**src/rtl/custom_axi_ip_axil_regs.sv**
```systemverilog
// custom_axi_ip_axil_regs: AXI4-Lite register file driving the custom_axi_ip core; define CUSTOM_AXI_IP_IRQ_EN to add IER and irq_o
module custom_axi_ip_axil_regs #(
  parameter int ADDR_WIDTH = 5,
  parameter int DATA_WIDTH = 32
) (
  input  logic                  clk_i,
  input  logic                  rst_ni,
  input  logic [ADDR_WIDTH-1:0] s_awaddr_i,
  input  logic                  s_awvalid_i,
  output logic                  s_awready_o,
  input  logic [DATA_WIDTH-1:0] s_wdata_i,
  input  logic [3:0]            s_wstrb_i,
  input  logic                  s_wvalid_i,
  output logic                  s_wready_o,
  output logic [1:0]            s_bresp_o,
  output logic                  s_bvalid_o,
  input  logic                  s_bready_i,
  input  logic [ADDR_WIDTH-1:0] s_araddr_i,
  input  logic                  s_arvalid_i,
  output logic                  s_arready_o,
  output logic [DATA_WIDTH-1:0] s_rdata_o,
  output logic [1:0]            s_rresp_o,
  output logic                  s_rvalid_o,
  input  logic                  s_rready_i,
  output logic [DATA_WIDTH-1:0] din_o,
  output logic                  enable_in_o,
  input  logic [DATA_WIDTH-1:0] dout_i,
  input  logic [1:0]            enable_out_i,
  input  logic [1:0]            status_i
`ifdef CUSTOM_AXI_IP_IRQ_EN
  ,
  output logic                  irq_o
`endif
);
  localparam logic [2:0] A_CTRL = 3'd0;
  localparam logic [2:0] A_DIN = 3'd1;
  localparam logic [2:0] A_DOUT = 3'd2;
  localparam logic [2:0] A_STAT = 3'd3;
  localparam logic [2:0] A_IER = 3'd4;
  localparam logic [1:0] OKAY = 2'b00;
  localparam logic [1:0] SLVERR = 2'b10;
  typedef enum logic {W_IDLE, W_RESP} w_state_t;
  typedef enum logic {R_IDLE, R_DATA} r_state_t;
  w_state_t w_state;
  r_state_t r_state;
  logic [2:0] aw_idx, rd_idx;
  logic aw_held, w_held;
  logic [31:0] wdata_q, din_next, dout_q, rd_mux;
  logic [3:0] wstrb_q;
  logic wr_commit, wr_mapped, rd_mapped, start_evt, clr_ack, clr_be;
  logic ack, busyerr;
  logic [1:0] ier;
  logic unused_ok;
  assign unused_ok = ^{enable_out_i[1], s_awaddr_i[1:0], s_araddr_i[1:0]};
`ifdef CUSTOM_AXI_IP_IRQ_EN
  localparam logic [2:0] A_LAST = A_IER;
`else
  localparam logic [2:0] A_LAST = A_STAT;
  assign ier = 2'b00;
`endif
  // commit strobes, merged DIN value and read-data selection
  always_comb begin
    rd_idx = s_araddr_i[4:2];
    wr_commit = (w_state == W_IDLE) && aw_held && w_held;
    wr_mapped = aw_idx <= A_LAST;
    rd_mapped = rd_idx <= A_LAST;
    start_evt = wr_commit && aw_idx == A_CTRL && wdata_q[0];
    clr_ack = wr_commit && aw_idx == A_STAT && wdata_q[2];
    clr_be = wr_commit && aw_idx == A_STAT && wdata_q[3];
    din_next = din_o;
    for (int i = 0; i < 4; i++) din_next[8*i+:8] = wstrb_q[i] ? wdata_q[8*i+:8] : din_o[8*i+:8];
    rd_mux = rd_idx == A_DIN  ? din_o :
             rd_idx == A_DOUT ? dout_q :
             rd_idx == A_STAT ? {28'd0, busyerr, ack, status_i} :
             rd_idx == A_IER && rd_mapped ? {30'd0, ier} : 32'd0;
  end
  // write channel: capture AW and W independently, commit once both are held, then hold B
  always_ff @(posedge clk_i or negedge rst_ni) begin
    if (!rst_ni) begin
      w_state <= W_IDLE;
      s_awready_o <= 1'b0;
      s_wready_o <= 1'b0;
      s_bvalid_o <= 1'b0;
      s_bresp_o <= OKAY;
      aw_held <= 1'b0;
      w_held <= 1'b0;
      aw_idx <= 3'd0;
      wdata_q <= 32'd0;
      wstrb_q <= 4'd0;
    end else if (w_state == W_IDLE) begin
      if (s_awready_o && s_awvalid_i) begin
        aw_held <= 1'b1;
        aw_idx <= s_awaddr_i[4:2];
      end
      if (s_wready_o && s_wvalid_i) begin
        w_held <= 1'b1;
        wdata_q <= s_wdata_i;
        wstrb_q <= s_wstrb_i;
      end
      s_awready_o <= !aw_held && !(s_awready_o && s_awvalid_i);
      s_wready_o <= !w_held && !(s_wready_o && s_wvalid_i);
      if (wr_commit) begin
        aw_held <= 1'b0;
        w_held <= 1'b0;
        s_bvalid_o <= 1'b1;
        s_bresp_o <= wr_mapped ? OKAY : SLVERR;
        w_state <= W_RESP;
      end
    end else if (s_bready_i) begin
      s_bvalid_o <= 1'b0;
      s_awready_o <= 1'b1;
      s_wready_o <= 1'b1;
      w_state <= W_IDLE;
    end
  end
  // read channel: register data and response on the AR handshake, hold until accepted
  always_ff @(posedge clk_i or negedge rst_ni) begin
    if (!rst_ni) begin
      r_state <= R_IDLE;
      s_arready_o <= 1'b0;
      s_rvalid_o <= 1'b0;
      s_rdata_o <= 32'd0;
      s_rresp_o <= OKAY;
    end else if (r_state == R_IDLE) begin
      s_arready_o <= 1'b1;
      if (s_arready_o && s_arvalid_i) begin
        s_rdata_o <= rd_mux;
        s_rresp_o <= rd_mapped ? OKAY : SLVERR;
        s_rvalid_o <= 1'b1;
        s_arready_o <= 1'b0;
        r_state <= R_DATA;
      end
    end else if (s_rready_i) begin
      s_rvalid_o <= 1'b0;
      s_arready_o <= 1'b1;
      r_state <= R_IDLE;
    end
  end
  // register file: DIN, start pulse, sticky status bits (set wins over clear), core result sample
  always_ff @(posedge clk_i or negedge rst_ni) begin
    if (!rst_ni) begin
      din_o <= 32'd0;
      enable_in_o <= 1'b0;
      ack <= 1'b0;
      busyerr <= 1'b0;
      dout_q <= 32'd0;
    end else begin
      dout_q <= dout_i;
      enable_in_o <= start_evt;
      if (wr_commit && aw_idx == A_DIN) din_o <= din_next;
      ack <= enable_out_i[0] | (ack & !clr_ack);
      busyerr <= (start_evt && status_i != 2'd0) | (busyerr & !clr_be);
    end
  end
`ifdef CUSTOM_AXI_IP_IRQ_EN
  // interrupt enables and registered interrupt line
  always_ff @(posedge clk_i or negedge rst_ni) begin
    if (!rst_ni) begin
      ier <= 2'b00;
      irq_o <= 1'b0;
    end else begin
      if (wr_commit && aw_idx == A_IER) ier <= wdata_q[1:0];
      irq_o <= |({busyerr, ack} & ier);
    end
  end
`endif
endmodule

```
**config.mk**
```make
export PLATFORM = asap7
export DESIGN_NAME = custom_axi_ip_axil_regs
export DESIGN_NICKNAME = d
export VERILOG_FILES = /design/src/rtl/custom_axi_ip_axil_regs.sv
export SDC_FILE = /design/constraint.sdc
export NUM_CORES = 1
export LEC_CHECK = 0
export ABC_AREA = 1
export ABC_CLOCK_PERIOD_IN_PS = 340
export CORE_MARGIN = 1
export CORE_UTILIZATION = 55
export CORNER = TC
export CTS_BUF_LIST = BUFx4_ASAP7_75t_R BUFx8_ASAP7_75t_R BUFx16f_ASAP7_75t_R
export DETAILED_ROUTE_END_ITERATION = 12
export DONT_BUFFER_PORTS = 1
export PLACE_DENSITY = 0.73
export SLEW_MARGIN = 20
export SYNTH_ARGS = -nofsm -noshare
export SYNTH_HDL_FRONTEND = slang
export SYNTH_SLANG_ARGS = --single-unit
```
**constraint.sdc**
```tcl
# times in ps, capacitances in fF
create_clock -name clk_i -period 340 [get_ports clk_i]
set_input_delay 0 -clock clk_i [delete_from_list [all_inputs] [get_ports clk_i]]
set_output_delay 0 -clock clk_i [all_outputs]
set_load 1 [all_outputs]
```
==> results of run 1 <==
-- through the flow --
step	cell area, um^2	utilization, %	cells	hold WS (ps)	total power, mW
floorplan	109.5	-	834	-21.16	1.632
global placement	110.3	60.02	909	-17.48	1.695
detailed placement	110.3	60.02	909	-17.76	1.708
CTS	131.1	71.36	1131	-105.9	2.449
global route	148.7	80.92	1362	-75.25	2.717
finish	148.7	80.92	1362	-69.45	2.632
-- power breakdown --
group / switching [mW] / leakage [nW] / internal [mW] / total [mW]
Clock: 0.236 / 10.2 / 0.381 / 0.617
Sequential: 0.121 / 25.9 / 0.778 / 0.900
Combinational: 0.645 / 62.0 / 0.470 / 1.11
Total: 1.00 / 98.1 / 1.63 / 2.63
-- kinds of logic (layout without fill, tap and decap cells) --
kind of cell | count (synthesis) | count (layout)
simple gates | 197 | 197
compound gates | 154 | 154
other cells | 2 | 151
buf+inv | 183 | 611
flops | 149 | 149
-- layer usage --
| metal | vias up | share of wire [%] | wire (um) |
|---|---|---|---|
| M1 | 3024 | - | - |
| M2 | 4428 | 31 | 816 |
| M3 | 684 | 53 | 1380 |
| M4 | 117 | 12 | 307 |
| M5 | 0 | 4.4 | 114 |
| M6 | 0 | 0 | 0 |
| M7 | - | 0 | 0 |
-- sequential cells by signal (all words and copies together), names as in the netlist --
register,flops
s_bvalid_o,1
wdata_q,32
s_rdata_o,32
s_rvalid_o,1
dout_q,32
s_awready_o,1
w_state,1
s_arready_o,1
s_rresp_o,1
aw_idx,3
w_held,1
enable_in_o,1
din_o,32
s_wready_o,1
wstrb_q,4
busyerr,1
aw_held,1
ack,1
s_bresp_o,1
r_state,1
-- layout by cell type, fill, tap and decap left out, types with 2 or more instances in the layout --
cell,count
DFFASRHQNx1,149
OAI21x1,10
BUFx16f,16
TIELOx1,2
TIEHIx1,149
BUFx2,417
NOR3x1,3
NOR2x1,123
INVx3,2
BUFx24,2
NOR2x2,18
AOI21x1,96
NAND2x2,2
NAND2x1,37
AND3x1,4
OA21x2,2
AO21x1,43
BUFx4,2
NAND3x2,5
AOI211x1,2
INVx1,147
NAND3x1,2
INVx6,2
BUFx3,4
INVx4,7
BUFx6f,2
INVx2,5
BUFx8,5
-- path summary, 6_finish.rpt --
| kind | endpoint | startpoint | slack [ps] |
|---|---|---|---|
| setup / recovery | w_held | w_state | 12 |
| hold / removal | dout_q[30] | dout_i[30] | -69 |
| setup reg to reg | w_held | w_state | 12 |
| hold reg to reg | s_rdata_o[5] | dout_q[5] | 64 |
| max in group asynchronous | din_o[28] | rst_ni | 253 |
| min in group asynchronous | dout_q[10] | rst_ni | -18 |
-- critical path, stage by stage, from the launching register on --
cell,delay [ps]
DFFASRHQNx1,91
AND3x1,36
BUFx2,20
BUFx6f,48
BUFx2,64
OA21x2,36
-- area by class of cell --
class,instances,area share (%)
Clock buffer,21,3.943
Clock inverter,11,0.6179
Inverter,152,4.570
Multi-Input combinational cell,351,24.76
Sequential cell,149,38.00
Tap cell,100,1.962
Tie cell,151,4.443
Timing Repair Buffer,427,21.70
==> out/results.ini, run 1 <==
[worst_setup_path]
crit_arrival_ps = 413
critical_path.max_fanout = 59
worst-r2r-cell-count = 5
critPathLaunchType = flop
crit_type = reg2reg
crit_path_end_kind = flop
cp.required_ps = 424

[clock_network]
cts_tree = built
numCtsBuffers = 17
post-cts-setup-buffers = 0
hold_buffers = 190
clk_latency_ps = 107
root_buffer = BUFx4
clk_path_buf_depth = 2
cts.sinks = 149
path_clk_slew_ps = 16
htreeDepth = 4

[timing]
rsz0062_at_grt = no
drv_slew = 0
worst_slew_pin_slew_ps = 142.2
fin_crit_sh_pct = 96.54
fin_skew_ps = 8.345
totalNegativeSetupSlack_ps = 0
finalHoldViolCount = 81
fmax_mhz = 3047
final-setup-viol-count = 0
finalCriticalPeriod_ps = 328.2
worst_slack_ps = 11.78
slew_headroom_pct = 55.57
whs_ps = -69.45

[route]
ant_nets = 0
drt_wl_total_um = 2618
viasPerCell = 6.059
wl_per_cell_um = 1.922
drt_iter0_drc = 169
dr.pass1.iters = 4
dr_total_vias = 8253
drc = 0

[die]
die_h_um = 15.68
initial_utilization_pct = 56.04
floorplan.die.width_um = 15.68
ios = 163
core_area_um2 = 183.7
rows = 50
fp.dieArea_um2 = 245.9

[global_routing]
top_usage_layer = M2
grt_pass1_vias = 6618
grt-ovfl-total = 0
grt_util_m4_pct = 3.271
m2_usage_pct = 24.56
grt_max_degree = 150
grt_pass1_wl_um = 3365
grt_use_m3_pct = 21.73
grt_usage_pct = 10.87

[synth]
synth_cell_types = 28
yosys-top-cells-area = DFFASRHQNx1 55%, AOI21x1 11%, NOR2x1 10%
syn_area_um2 = 102.9
synthArstFlopShare_pct = 100.0
ys_seq_elements = 149
yosysSeqAreaShare_pct = 54.86
synth-simple-area-share_pct = 19.42
syn_inst = 685
synth_top_area_share_pct = 54.86
synthAdderAreaFrac_pct = 0
synth_most_common_cell = DFFASRHQNx1
synthXorXnorAreaFrac_pct = 0
yosys_warnings = 1
syn_area_per_cell_um2 = 0.1503
synth_flop_cell = DFFASRHQNx1
yosysTopAreaCell = DFFASRHQNx1
yosys-top-cells-count = 149 x DFFASRHQNx1, 147 x INVx1, 123 x NOR2x1, 96 x AOI21x1, 43 x AO21x1
synth_comb_area_leader = simple AND/OR/NAND/NOR gates
synth_compound_area_share_pct = 16.34

[worst_hold_path]
holdPathStages = 3
min_path_type = in2reg

[place]
post-place-ws_ps = 63.18
gp_congestion = 0.5484
port_buffers = 0
dpl.hpwl_um = 1381

[final_layout]
regArea_um2 = 56.48
fill_cells = 669
drive_gt1_share_pct = 39.14
nets = 1338
area_growth_pct = 44.40
antenna-diode-count = 0
multi_input_area_um2 = 36.81

[power]
p_leak_nw = 98.10
power_density_nw_per_um2 = 17700
vdd_ir_drop_max_uv = 6584

[run_status]
failed_checks = hold timing
outcome = finished with violations

[job]
maxCapViolations = 0

(Power assumes the default switching activity.)
==> inputs of run 2 (changes only) <==
--- a/config.mk
+++ b/config.mk
@@ -5,7 +5,7 @@
 export SDC_FILE = /design/constraint.sdc
 export NUM_CORES = 1
 export LEC_CHECK = 0
-export ABC_AREA = 1
+export ABC_AREA = 0
 export ABC_CLOCK_PERIOD_IN_PS = 340
 export CORE_MARGIN = 1
 export CORE_UTILIZATION = 55
==> run 2 against run 1 <==
The run still ends with hold timing unresolved. Global-route usage down 0.57 points. Routed wire length fell by 15%. Non-clock buffer count down 60. Area after synthesis decreased by 9.8%. Worst hold slack got worse by 1.4 ps. Critical path depth did not move. Critical endpoint is now din_o[22]. Sequential share of layout area is 4.5 points higher.
==> out/results.ini, run 2 <==
[run_status]
outcome = finished with violations
failed_checks = hold timing

[synth]
synth_top_area_share_pct = 60.83
synthAdderAreaFrac_pct = 0
yosys-top-cells-area = DFFASRHQNx1 61%, OA21x2 8.0%, OAI22x1 4.4%
synthXorXnorAreaFrac_pct = 0
synth_compound_area_share_pct = 21.82
synth_flop_cell = DFFASRHQNx1
synthArstFlopShare_pct = 100.0
synth-simple-area-share_pct = 9.609
yosys-top-cells-count = 149 x DFFASRHQNx1, 87 x INVx1, 73 x OA21x2, 41 x NOR2x1, 40 x AO21x1
synth_cell_types = 25
synth_most_common_cell = DFFASRHQNx1
syn_area_per_cell_um2 = 0.1667
syn_area_um2 = 92.86
yosys_warnings = 1
yosysSeqAreaShare_pct = 60.83
syn_inst = 557
ys_seq_elements = 149
synth_comb_area_leader = compound AO/OA/AOI/OAI gates
yosysTopAreaCell = DFFASRHQNx1

[final_layout]
layout_commonest_cell = BUFx2
nets = 1149
final_area_um2 = 132.9
final_cell_mix = 357 x BUFx2, 149 x DFFASRHQNx1, 149 x TIEHIx1
area_growth_pct = 43.07
fill_cells = 597
antenna-diode-count = 0
drive_gt1_share_pct = 44.96

[route]
wl_per_cell_um = 1.915
drc = 0
ant_nets = 0
dr_total_vias = 7418
drt_wl_total_um = 2233
viasPerCell = 6.362
dr.pass1.iters = 4
drt_iter0_drc = 185

[worst_setup_path]
cpPeakStageDelay_ps = 81
reg2reg_setup_slack_ps = 22
crit_type = reg2reg
crit_arrival_ps = 398
critPathLaunchType = flop
path_cells = INVx2 -> OR5x1 -> BUFx3 -> NOR2x1 -> AOI21x1
crit_slowest_cell = DFFASRHQNx1
critical_path.max_fanout = 36
crit_path_end_kind = flop
cp.required_ps = 421

[timing]
drv_slew = 0
whs_ps = -70.88
fmax_mhz = 3147
slew_headroom_pct = 53.85
rsz0062_at_grt = no
finalHoldViolCount = 102
fin_crit_sh_pct = 93.45
finalCriticalPeriod_ps = 317.7
fin_skew_ps = 6.943
totalNegativeSetupSlack_ps = 0
final-setup-viol-count = 0
worst_slew_pin_slew_ps = 147.7

[job]
maxCapViolations = 0

[die]
floorplan.die.width_um = 14.99
rows = 47
ios = 163
initial_utilization_pct = 56.46
die_h_um = 14.99
core_area_um2 = 164.5
fp.dieArea_um2 = 224.8

[clock_network]
htreeDepth = 4
cts_tree = built
path_clk_slew_ps = 15
root_buffer = BUFx4
numCtsBuffers = 17
cts.sinks = 149
clk_latency_ps = 106
clk_path_buf_depth = 2
post-cts-setup-buffers = 0

[place]
dpl.hpwl_um = 1193
gp_congestion = 0.5735
port_buffers = 0
place_area_um2 = 99.61

[global_routing]
grt-ovfl-total = 0
grt_pass1_wl_um = 2982
grt_pass1_vias = 6066
grt_max_degree = 150
grt_usage_pct = 10.30

[power]
p_leak_nw = 87.89
power_density_nw_per_um2 = 18420
vdd_ir_drop_max_uv = 6258

[worst_hold_path]
min_path_type = in2reg

-- run 2: area by class of cell --
| type | count | area (um^2) | area share [%] |
|---|---|---|---|
| inverter | 88 | 3.864 | 2.908 |
| clock buffer | 18 | 5.409 | 4.072 |
| timing repair buffer | 367 | 27.54 | 20.73 |
| clock inverter | 13 | 1.021 | 0.7682 |
| multi-input combinational | 286 | 29.19 | 21.97 |
| sequential | 149 | 56.48 | 42.52 |
| tap | 94 | 2.741 | 2.063 |
| tie | 151 | 6.605 | 4.971 |
-- run 2: worst max-delay path, delay by kind of cell, from the launching register on --
family / cells / cell delay (ps)
AO/OA/AOI/OAI: 1 / 24
buffers and inverters: 2 / 81
flip-flops: 1 / 81
AND/OR/NAND/NOR: 2 / 92
-- run 2: logic make-up after synthesis --
group,count (synthesis)
AO/OA/AOI/OAI,185
flip-flops,149
buffers and inverters,120
AND/OR/NAND/NOR,101
other,2
-- run 2: worst paths after layout --
path                                  start    endpoint  cells after the start
worst max-delay path                w_state   din_o[22]                      5
worst min register to register  wdata_q[14]   din_o[14]                      1
max in group asynchronous            rst_ni    din_o[7]                      7
worst max register to register      w_state   din_o[22]                      5
worst min-delay path             dout_i[27]  dout_q[27]                      3
min in group asynchronous            rst_ni  dout_q[19]                      6
-- run 2: routing by layer --
| layer | wire length, um | global-route usage (%) |
|---|---|---|
| M7 | 0 | 0 |
| M6 | 0 | 0 |
| M5 | 105 | 3.908 |
| M4 | 256 | 3.897 |
| M3 | 1210 | 21.76 |
| M2 | 660 | 20.99 |
-- run 2: through the flow --
step           util [%]  std cells  power [mW]  setup slack [ps]
2_1_floorplan         -        706       1.572             90.70
3_3_place_gp      60.57        775       1.606             41.12
3_5_place_dp      60.57        775       1.621             32.88
4_1_cts           71.78        968       2.301             30.17
5_1_grt           80.78       1166       2.522             13.63
6_report          80.78       1166       2.448             22.25
-- run 2: timing repair --
action,4_1_cts,5_1_grt
endpoints found under the setup margin,0,0
hold buffers,162,197
endpoints found under the hold margin,264,114
-- run 2: where the power goes --
group          internal (mW)  switching (mW)
Clock                  0.357           0.235
Sequential             0.793           0.207
Combinational          0.465           0.390
Total                   1.62           0.832
